$ cat src/rtl/brew_dma_pkg.sv
// Shared types and constants for the Brew V1 peripheral DMA endpoint.
package brew_dma_pkg;

    typedef enum logic [1:0] {
        DMA_IDLE,
        DMA_XFER,
        DMA_DONE
    } dma_ep_state_e;

    localparam int unsigned DMA_DATA_W    = 8;
    localparam logic [7:0]  DMA_IDLE_DATA = 8'h00;

endpackage

$ cat src/rtl/brew_sync_fifo.sv
// Single-clock FIFO with extra-MSB pointers; head is the oldest entry, read without a pop.
module brew_sync_fifo #(
    parameter int unsigned WIDTH = 8,
    parameter int unsigned DEPTH = 16
) (
    input  logic                     clk,
    input  logic                     rst,
    input  logic                     push,
    input  logic                     pop,
    input  logic [WIDTH-1:0]         wdata,
    output logic [WIDTH-1:0]         head,
    output logic [$clog2(DEPTH):0]   level,
    output logic                     full,
    output logic                     empty
);

    localparam int unsigned AW = $clog2(DEPTH);
    localparam int unsigned PW = AW + 1;

    logic [PW-1:0]    wr_ptr;
    logic [PW-1:0]    rd_ptr;
    logic [WIDTH-1:0] mem [DEPTH];
    logic             do_push;
    logic             do_pop;

    assign do_push = push & ~full;
    assign do_pop  = pop & ~empty;

    always_ff @(posedge clk) begin
        if (!rst) begin
            wr_ptr <= '0;
            rd_ptr <= '0;
        end else begin
            if (do_push) wr_ptr <= wr_ptr + PW'(1);
            if (do_pop)  rd_ptr <= rd_ptr + PW'(1);
        end
    end

    // Storage carries no reset; validity is tracked by the pointers alone.
    always_ff @(posedge clk) begin
        if (do_push) mem[wr_ptr[AW-1:0]] <= wdata;
    end

    assign level = wr_ptr - rd_ptr;
    assign empty = (wr_ptr == rd_ptr);
    assign full  = (wr_ptr[AW] != rd_ptr[AW]) && (wr_ptr[AW-1:0] == rd_ptr[AW-1:0]);
    assign head  = mem[rd_ptr[AW-1:0]];

endmodule

$ cat src/rtl/dma_rx_endpoint.sv
// Peripheral-side DMA endpoint: buffers source bytes, requests the CPU DMA channel, drives
// the head byte during the acknowledge and raises a level interrupt on terminal count.
module dma_rx_endpoint
    import brew_dma_pkg::*;
#(
    parameter int unsigned DEPTH         = 16,
    parameter int unsigned REQ_THRESHOLD = 4
) (
    input  logic                     clk,
    input  logic                     rst,
    input  logic [7:0]               in_data,
    input  logic                     in_valid,
    output logic                     in_ready,
    input  logic                     flush,
    output logic                     drq,
    input  logic                     n_dack,
    input  logic                     tc,
    input  logic                     n_we,
    output logic [7:0]               data_out,
    output logic                     data_out_en,
    output logic                     n_irq,
    input  logic                     irq_clr,
    output logic [$clog2(DEPTH):0]   level,
    output logic                     underrun,
    output logic                     dir_err
);

    localparam int unsigned LW = $clog2(DEPTH) + 1;

    dma_ep_state_e         state;
    dma_ep_state_e         state_next;
    logic                  tc_seen;
    logic                  tc_seen_next;
    logic                  we_bad;
    logic                  we_bad_next;
    logic                  flush_pend;
    logic                  flush_pend_next;
    logic                  underrun_set;
    logic                  dir_err_set;
    logic                  drq_next;
    logic                  push;
    logic                  pop;
    logic                  full;
    logic                  empty;
    logic [DMA_DATA_W-1:0] head;
    logic [LW-1:0]         level_next;

    brew_sync_fifo #(
        .WIDTH (DMA_DATA_W),
        .DEPTH (DEPTH)
    ) u_fifo (
        .clk   (clk),
        .rst   (rst),
        .push  (push),
        .pop   (pop),
        .wdata (in_data),
        .head  (head),
        .level (level),
        .full  (full),
        .empty (empty)
    );

    assign push = in_valid & in_ready & ~full;

    // FSM state register
    always_ff @(posedge clk) begin
        if (!rst) state <= DMA_IDLE;
        else      state <= state_next;
    end

    // Transfer sequencing: tc and direction are accumulated over every n_dack-low cycle,
    // and the single pop is decided on the n_dack rising edge.
    always_comb begin
        state_next   = state;
        tc_seen_next = tc_seen;
        we_bad_next  = we_bad;
        pop          = 1'b0;
        underrun_set = 1'b0;
        dir_err_set  = 1'b0;
        case (state)
            DMA_IDLE: begin
                if (!n_dack) begin
                    state_next   = DMA_XFER;
                    tc_seen_next = tc;
                    we_bad_next  = n_we;
                end
            end
            DMA_XFER: begin
                if (!n_dack) begin
                    tc_seen_next = tc_seen | tc;
                    we_bad_next  = we_bad | n_we;
                end else begin
                    state_next   = tc_seen ? DMA_DONE : DMA_IDLE;
                    pop          = ~empty & ~we_bad;
                    underrun_set = empty;
                    dir_err_set  = we_bad;
                end
            end
            DMA_DONE: begin
                if (irq_clr) state_next = DMA_IDLE;
            end
            default: state_next = DMA_IDLE;
        endcase
    end

    assign level_next = level + LW'(push) - LW'(pop);

    // Flush request survives until the FIFO drains or a terminal count ends the block.
    always_comb begin
        flush_pend_next = flush_pend;
        if ((level_next == '0) || (state_next == DMA_DONE && state != DMA_DONE)) begin
            flush_pend_next = 1'b0;
        end else if (flush && (level != '0)) begin
            flush_pend_next = 1'b1;
        end
    end

    assign drq_next = (state_next == DMA_IDLE)
                    & ((level_next >= LW'(REQ_THRESHOLD))
                       | (flush_pend_next & (level_next != '0)));

    always_ff @(posedge clk) begin
        if (!rst) begin
            tc_seen    <= 1'b0;
            we_bad     <= 1'b0;
            flush_pend <= 1'b0;
            drq        <= 1'b0;
            n_irq      <= 1'b1;
            in_ready   <= 1'b0;
            underrun   <= 1'b0;
            dir_err    <= 1'b0;
        end else begin
            tc_seen    <= tc_seen_next;
            we_bad     <= we_bad_next;
            flush_pend <= flush_pend_next;
            drq        <= drq_next;
            n_irq      <= (state_next != DMA_DONE);
            in_ready   <= (level_next != LW'(DEPTH));
            underrun   <= underrun | underrun_set;
            dir_err    <= dir_err | dir_err_set;
        end
    end

    assign data_out    = empty ? DMA_IDLE_DATA : head;
    assign data_out_en = (state == DMA_XFER) & ~n_dack & ~n_we;

endmodule

$ cat config.mk
export PLATFORM = ihp-sg13g2
export DESIGN_NAME = dma_rx_endpoint
export DESIGN_NICKNAME = d
export VERILOG_FILES = /design/src/rtl/brew_dma_pkg.sv /design/src/rtl/brew_sync_fifo.sv /design/src/rtl/dma_rx_endpoint.sv
export SDC_FILE = /design/constraint.sdc
export NUM_CORES = 1
export LEC_CHECK = 0
export ABC_AREA = 1
export BUFFER_PORTS_ARGS = -buffer_cell sg13g2_buf_2
export CORE_UTILIZATION = 60
export CTS_BUF_LIST = sg13g2_buf_4
export DETAILED_ROUTE_END_ITERATION = 8
export PLACE_DENSITY = 0.88
export SETUP_SLACK_MARGIN = 0.4
export SYNTH_ARGS = -nofsm -noshare
export SYNTH_HDL_FRONTEND = slang
export SYNTH_SLANG_ARGS = --single-unit
$ cat constraint.sdc
create_clock -name clk -period 1.7 [get_ports clk]
set_input_delay 0.085 -clock clk [delete_from_list [all_inputs] [get_ports clk]]
set_output_delay 0.085 -clock clk [all_outputs]
set_load 0.02 [all_outputs]
After elaboration in Yosys (flattened, before gate mapping)
Memories as Yosys holds them, arrays and structs flattened. A register that Yosys moved wholly into a read port is not among the register bits. Index checks and enable logic that the tools add are counted.

Add/sub/neg operators: 5. Magnitude comparators: 1. Eq/ne operators: 11. Mux-type cells: 24. Bitwise gates (word level): 19. Reductions and logical operators: 11.

Operator list (number): $mux 1 (14); $add 5x1->5 const B (2); $reduce_bool 5->1 (2); $and 1x1->1 (9); $mux 2 (4); $mux 4 (2); $mux 8 (1); $ne 2x2->1 const B (4); $pmux 2 s3 (1); $add 5x1->5 (1); $eq 5x5->1 (1); $ge 5x3->1 const B (1); $logic_not 5->1 (1); $ne 5x5->1 const B (1); $not 1->1 (5); $or 1x1->1 (5); $sub 5x1->5 (1); $sub 5x5->5 (1); $eq 2x2->1 const B (2); $eq 4x4->1 (1); $logic_not 2->1 (2); $pmux 1 s2 (2); $logic_and 1x1->1 (3); $reduce_and 3->1 (1); 4 further kinds (4).

Bits in registers: 20. RAM bits: 128. Bits of input ports: 16. Output and inout port bits: 19. Word-level logic and storage cells: 83. Memories kept: 1.

Memory list: u_fifo.mem (depth 16, width 8, rd ports 1, clocked after Yosys merged registers in 1, write ports 1, line brew_sync_fifo.sv:22) `logic [WIDTH-1:0] mem [DEPTH];`.

Logic depth before layout (Yosys ltp)
Gate-level depths: netlist of the first run.

Word-level depth: 12. Mapped depth: 17. Mapped depth without buffers: 16.

Cells and area by module
From an unflattened synthesis of the first run, not the netlist that was laid out.

Cells, all modules: 1074. Area, all modules: 15092.1 µm².

Modules (own cells, without submodules): brew_sync_fifo (times used 1, cells each 982, area each 13889.2 µm²); dma_rx_endpoint (times used 1, cells each 92, area each 1202.9 µm²).

Worst setup path after synthesis of the first run
No wires, ideal clock.

Kind: reg-to-reg. From: reg u_fifo.wr_ptr[1]. To: reg drq. Library setup time: 121 ps. Arrival: 1407 ps. Required time: 1579 ps. Path slack: 172 ps. Stages on the path, launching flop included: 15. Buffers on the path: 1. Clock period less this slack: 1528 ps. Cells stage by stage: dfrbpq_1 buf_8 xnor2_1 a21oi_2 nand2_1 o21ai_1 xnor2_1 xnor2_1 nand2_1 nand2_1 nand2_2 nor2b_2 nand2_1 nand2_2 a21oi_2.

RTL lines: start, declared (line brew_sync_fifo.sv:20) `logic [PW-1:0] wr_ptr;`; start signal, assigned (line brew_sync_fifo.sv:34) `if (do_push) wr_ptr <= wr_ptr + PW'(1);`; $sub 5x5->5 (*) (line brew_sync_fifo.sv:44) `assign level = wr_ptr - rd_ptr;`; net level[3] (line dma_rx_endpoint.sv:23) `output logic [$clog2(DEPTH):0] level,`; $add 5x1->5 (line dma_rx_endpoint.sv:106) `assign level_next = level + LW'(push) - LW'(pop);`; $sub 5x1->5 (line dma_rx_endpoint.sv:106); $logic_not 5->1 (line dma_rx_endpoint.sv:111) `if ((level_next == '0) || (state_next == DMA_DONE && state != DMA_DONE)) begin`; $logic_or 1x1->1 (line dma_rx_endpoint.sv:111); $mux 1 (line dma_rx_endpoint.sv:111); $and 1x1->1 (line dma_rx_endpoint.sv:120) `| (flush_pend_next & (level_next != '0)));`; $or 1x1->1 (*) (line dma_rx_endpoint.sv:120); $and 1x1->1 (*) (line dma_rx_endpoint.sv:119) `& ((level_next >= LW'(REQ_THRESHOLD))`; end signal, assigned (line dma_rx_endpoint.sv:136) `drq <= drq_next;`; end, declared (line dma_rx_endpoint.sv:15) `output logic drq,`.

The timed path passes the listed nets; every way through them passes the cells marked *. A chain may end at the register's enable or synchronous reset.

Worst setup path in the final report of the first run
From: reg u_fifo.wr_ptr[3]. To: reg flush_pend.

Word-level cells in the longest chain between the ends: 9.

Ends and longest elaborated chain: branches (longest 8 deep; another with $sub 5x5->5); $mux 1 (*) (line dma_rx_endpoint.sv:111); end signal, assigned (line dma_rx_endpoint.sv:135) `flush_pend <= flush_pend_next;`; end, declared (line dma_rx_endpoint.sv:36) `logic flush_pend;`.

Mark *: on every way between the ends.

==> metrics.cfg, run 1 <==
[run_status]
status = finished, violations left
violations = fanout limit, setup timing

[worst_setup_path]
ff2ff_setup_slack_ns = -0.07
r2r_end = flush_pend$_SDFF_PN0_
crit_fanout = 2
cp.required_ns = 1.97
path_class = reg -> reg
r2r_start = u_fifo.wr_ptr[3]$_SDFFE_PN0P_
r2r_cells = 15
critPathCaptureType = register
worstPathArrival_ns = 2.05
start_kind = register

[cts]
cts.clk_slew.worst_paths_ns = 0.05
clock_path_buffers = 3
cts_sinks = 152
cts_made_buffers = 49
htreeDepth = 5
clockRootBuffer = buf_4
clkLatencyLatePin_ns = 0.42
tritoncts = built

[logic_synthesis]
ys_ff_latch = 152
yosysWarnings = 1
synthTopCellsByArea = dfrbpq_1 56%, nand2_1 12%, o21ai_1 9.0%, a21oi_1 5.2%, a221oi_1 3.1%
syn_area_um2 = 13310
ys_seq_area_frac = 0.5593
synth.top_cell.area_share = 0.5593
syn_inst = 832
ys_types = 27
synth_ff_type = dfrbpq_1
synth_top_cell_by_area = dfrbpq_1
synth_area_per_cell_um2 = 16.00

[final_layout]
final_cell_mix = 152 x tiehi, 148 x nand2_1, 139 x dfrbpq_1
num-fill-cells = 528
layout-drive-gt1-share = 0.3041
layout.area.seq_um2 = 7470
nets = 1253
fin_cells = 1243
area_growth_pct = 44.59
num_antenna_cells = 0
multi_input_area_um2 = 5626
postLayoutCoreUtil = 0.8804
layout_commonest_cell = tiehi

[global_routing]
grtUsagemetal3 = 0.1781
antenna_found_initial = 0
track_usage = 0.1341
grt_start_max_net_pins = 17
grtUsagemetal2 = 0.3543
grt_pass1_wl_um = 51370
grt.overflow.total = 0
grt_pass1_vias = 7314
grt.metal4_usage = 0.02537
busiest_layer = Metal2

[route]
drt_first_pass_iters = 5
ant_nets = 0
via_per_inst = 6.997
vias = 8697
drt_iter0_markers = 1033
drc = 0
wl_um = 44270
wire_per_inst_um = 35.62

[hold_path]
hold_path_class = in -> reg
holdPathEnd = u_fifo.mem[0][7]$_DFFE_PP_
whs_path_depth = 4
hold_start = in_data[7]

[power]
p_int_uw = 6539
p_seq_frac = 0.634
pwr-share-comb = 0.105
leakagePower_uw = 0.3697
clkPwrFrac = 0.260
p_switching_uw = 1694
peakVddDrop_v = 0.005366
powerDensity_nw_per_um2 = 427.7
switching_share = 0.2058

[sta]
drv_slew = 0
fin_crit_sh = 1.042
holdWs_ns = 0.1250
finalWorstSetupSlack_ns = -0.07138
finClkSkew_ns = 0.01965
slew_headroom = 0.8540
max_freq_ghz = 0.5645
tightestPinTransition_ns = 0.3661
hold_violations = 0
period_needed_ns = 1.771
setup_violations = 5
drv_fanout = 1
rsz0062_at_grt = true

[floorplanning]
n_tap_cell = 0
coreArea_um2 = 21870
die_w_um = 184.0
start_util = 0.6089
io_pins = 35
die-area_um2 = 33840
num_rows = 39
die_height_um = 184.0

[placed_design]
globalplace.congestion = 0.4754
place_inst = 1059
place_ws_ns = 0.04549
portBuffers = 34
hpwl_um = 19130

[job]
max-cap-violations = 0

-- layout make-up --
| class | count | area share |
|---|---|---|
| tie cells | 152 | 0.05730 |
| inverters | 48 | 0.01649 |
| flip-flops and latches | 152 | 0.3880 |
| clock inverters | 8 | 0.002262 |
| repair buffers | 259 | 0.2067 |
| multi-input cells | 575 | 0.2923 |
| clock buffers | 49 | 0.03695 |
-- metrics by stage --
step	setup TNS [ns]	total power [uW]	instance area [um^2]
final	-0.1851	8234	19250
after global routing	-1.131	8431	19250
after CTS	0	7861	17630
after detailed placement	0	5812	15030
after global placement	0	5791	15030
after floorplan	0	5643	14500
-- Yosys cell counts, types with 2 or more instances --
master and number:
nand2_1 213, dfrbpq_1 152, o21ai_1 132, a21oi_1 77, inv_1 46, buf_1 43, nor3_1 31, nor2_1 30
a221oi_1 28, nand2_2 14, nand3_1 14, xnor2_1 8, buf_2 6, buf_8 6, nand2b_1 6, nor2_2 6
a21oi_2 3, nor2b_1 3, xor2_1 3, nand3b_1 2, nand4_1 2, nor3_2 2
-- metal layers --
layer | wire length [um] | share of wire
Metal2 | 19320 | 0.44
Metal3 | 15990 | 0.36
Metal4 | 8699 | 0.20
Metal5 | 265 | 0.0060
-- worst max-delay path by stage --
stage / to / cells past startpoint / startpoint
floorplan: drq$_SDFF_PN0_ / 14 / u_fifo.wr_ptr[1]$_SDFFE_PN0P_
global placement: u_fifo.wr_ptr[4]$_SDFFE_PN0P_ / 13 / u_fifo.wr_ptr[0]$_SDFFE_PN0P_
detailed placement: u_fifo.wr_ptr[4]$_SDFFE_PN0P_ / 13 / u_fifo.wr_ptr[0]$_SDFFE_PN0P_
CTS: data_out[2] / 7 / register
global route: flush_pend$_SDFF_PN0_ / 14 / u_fifo.wr_ptr[1]$_SDFFE_PN0P_
finish: flush_pend$_SDFF_PN0_ / 15 / u_fifo.wr_ptr[3]$_SDFFE_PN0P_
-- state kept, by name, indices dropped and copies added, names as in the netlist, named ones only --
name           count
n_irq              1
in_ready           1
dir_err            1
flush_pend         1
state              2
u_fifo.rd_ptr      5
underrun           1
drq                1
tc_seen            1
we_bad             1
u_fifo.wr_ptr      5
u_fifo.mem       128
-- power by group through the flow --
stage               clock, uW  combinational, uW  sequential, uW
finish                   2140                868            5220
global route             2280                919            5230
CTS                      1990                664            5200
detailed placement          0                555            5260
global placement            0                538            5250
floorplan                   0                411            5230
-- kinds of logic (layout without fill, tap and decap cells) --
family / Yosys count / count (layout) / synth area share
xor+xnor: 11 / 11 / 0.01199
buf+inv: 104 / 364 / 0.05942
compound gates: 240 / 240 / 0.1762
simple gates: 324 / 324 / 0.1926
flops: 152 / 152 / 0.5593
other cells: 1 / 152 / 0.0005451
-- critical path, stage by stage, from the launching register on --
cell and delay [ns]:
dfrbpq_2 0.20, xnor2_1 0.15, buf_1 0.13, buf_1 0.08, buf_1 0.07, buf_1 0.06, buf_1 0.09, xnor2_1 0.16
buf_1 0.14, xor2_1 0.19, inv_1 0.08, nand2_1 0.06, nand2_2 0.07, nand2_2 0.05, nand2_2 0.06, nor2_1 0.06
-- timing repair --
item | 4_1_cts | 5_1_grt
hold buffers | 16 | 0
setup buffers | 77 | 34
pin swaps | 43 | 45
endpoints found under the hold margin | 28 | 0
resized for setup | 173 | 199
endpoints found under the setup margin | 153 | 155
Note: power is estimated with default switching activity, not from simulation.
==> inputs of run 2 (changes only) <==
--- a/config.mk
+++ b/config.mk
@@ -6,7 +6,7 @@
 export NUM_CORES = 1
 export LEC_CHECK = 0
 export ABC_AREA = 1
-export BUFFER_PORTS_ARGS = -buffer_cell sg13g2_buf_2
+export BUFFER_PORTS_ARGS = -buffer_cell sg13g2_buf_1
 export CORE_UTILIZATION = 60
 export CTS_BUF_LIST = sg13g2_buf_4
 export DETAILED_ROUTE_END_ITERATION = 8
==> metrics.cfg, run 2 (synthesis gave the netlist of run 1 again) <==
[sta]
hold_violations = 0
setup_violations = 4
holdWs_ns = 0.1893
slew_headroom = 0.8547
finClkSkew_ns = 0.02063
fin_tns_setup_ns = -0.2128
max_freq_ghz = 0.5592
finalWorstSetupSlack_ns = -0.08814
drv_fanout = 1
period_needed_ns = 1.788
drv_slew = 0
tightestPinTransition_ns = 0.3643
rsz0062_at_grt = true
fin_crit_sh = 1.052

[worst_setup_path]
worstPathArrival_ns = 1.70
path_class = reg -> out
crit_fanout = 8
r2r_end = u_fifo.mem[2][4]$_DFFE_PP_
ff2ff_setup_slack_ns = 0.02
start_kind = register
r2r_start = u_fifo.wr_ptr[1]$_SDFFE_PN0P_
critPathCaptureType = output pin
cp.required_ns = 1.62
r2r_cells = 13

[floorplanning]
n_tap_cell = 0
start_util = 0.6089
die-area_um2 = 33840
die_w_um = 184.0
num_rows = 39
die_height_um = 184.0
io_pins = 35
coreArea_um2 = 21870

[cts]
clock_path_buffers = 3
htreeDepth = 5
clockRootBuffer = buf_4
cts_made_buffers = 49
tritoncts = built
cts_sinks = 152
cts.clk_slew.worst_paths_ns = 0.05
clkLatencyLatePin_ns = 0.41

[route]
drc = 0
ant_nets = 0
dr_wl_metal4_um = 7906
drt_first_pass_iters = 5
route.layer.metal2.wl_um = 19100
top_layer = Metal5
wl_um = 41890
wl_metal3_um = 14710
via_per_inst = 6.940
drt_iter0_markers = 1156
vias = 8467
wire_per_inst_um = 34.34

[final_layout]
fin_area_um2 = 19020
num-fill-cells = 542
nets = 1230
final_cell_mix = 152 x tiehi, 141 x dfrbpq_1, 140 x nand2_1
layout-drive-gt1-share = 0.2943
layout_commonest_cell = tiehi
num_antenna_cells = 0
postLayoutCoreUtil = 0.8698
area_growth_pct = 42.85
largest_reg_flops = 128

[run_status]
status = finished, violations left
violations = fanout limit, setup timing

[job]
max-cap-violations = 0

[global_routing]
grt_pass1_vias = 7209
antenna_found_initial = 0
grt.overflow.total = 0
track_usage = 0.1301
grt_start_max_net_pins = 17
grt_pass1_wl_um = 50000

[hold_path]
whs_path_depth = 7
holdPathEnd = u_fifo.wr_ptr[0]$_SDFFE_PN0P_
hold_start = in_valid
hold_path_class = in -> reg

[power]
powerDensity_nw_per_um2 = 430.5
leakagePower_uw = 0.3778
peakVddDrop_v = 0.01243

[placed_design]
dpl-instance-area_um2 = 14910
place_ws_ns = 0.07245
hpwl_um = 19370
portBuffers = 34
globalplace.congestion = 0.4796

[run 2: cell count changes in the layout (fill, tap and decap cells not counted), moves of 3 or more]
| cell | previous run | this run |
|---|---|---|
| buf_1 | 86 | 91 |
| buf_2 | 65 | 42 |
| nor2_1 | 21 | 18 |
| nor2_2 | 15 | 18 |
| buf_8 | 71 | 62 |
| nand2_1 | 148 | 140 |
| nand2_2 | 79 | 87 |
[run 2: area by class of cell]
cell class,count,area (um^2),area share
multi-input combinational,575,5666,0.2979
clock inverter,8,43.55,0.002290
tie,152,1103,0.05800
clock buffer,49,711.2,0.03740
sequential,152,7466,0.3926
inverter,48,313.9,0.01650
timing repair buffer,236,3714,0.1953
[run 2: worst max path at each step]
stage                                   from                             to  slack, ns  cells past startpoint
2_1_floorplan  u_fifo.wr_ptr[1]$_SDFFE_PN0P_                 drq$_SDFF_PN0_       0.18                     14
3_3_place_gp   u_fifo.wr_ptr[1]$_SDFFE_PN0P_  u_fifo.wr_ptr[4]$_SDFFE_PN0P_       0.17                     13
3_5_place_dp   u_fifo.wr_ptr[0]$_SDFFE_PN0P_                 drq$_SDFF_PN0_       0.07                     14
4_1_cts                             register                    data_out[5]       0.09                      7
5_1_grt                             register                    data_out[4]      -0.18                      8
6_report                            register                    data_out[3]      -0.09                      8
[run 2: report_power, final]
group | switching (uW) | internal [uW] | total (uW)
Sequential | 108 | 5120 | 5230
Combinational | 509 | 349 | 858
Clock | 1040 | 1070 | 2100
Total | 1650 | 6540 | 8190
[run 2: metal layers]
layer | vias to the layer above | track usage
Metal5 | - | 0
Metal4 | 33 | 0.01939
Metal3 | 978 | 0.1717
Metal1 | 3553 | -
Metal2 | 3903 | 0.3521
[run 2: per-stage QoR]
| stage | std cells | power [uW] |
|---|---|---|
| floorplan | 983 | 5643 |
| global placement | 1057 | 5780 |
| detailed placement | 1057 | 5803 |
| CTS | 1197 | 7866 |
| global route | 1220 | 8374 |
| finish | 1220 | 8188 |
[run 2: critical path: stages (launching register included)]
cell      delay, ns
dfrbpq_2       0.26
inv_8          0.06
buf_8          0.09
buf_1          0.14
nand2_1        0.09
a221oi_1       0.27
nor3_2         0.11
nor3_2         0.13
buf_2          0.13
[run 2: repair_timing]
action,4_1_cts,5_1_grt
endpoints found under the setup margin,152,154
pin swaps,43,45
resized for setup,214,178
setup buffers,67,23
hold buffers,16,0
hold endpoints to repair,28,0
cloned,0,0
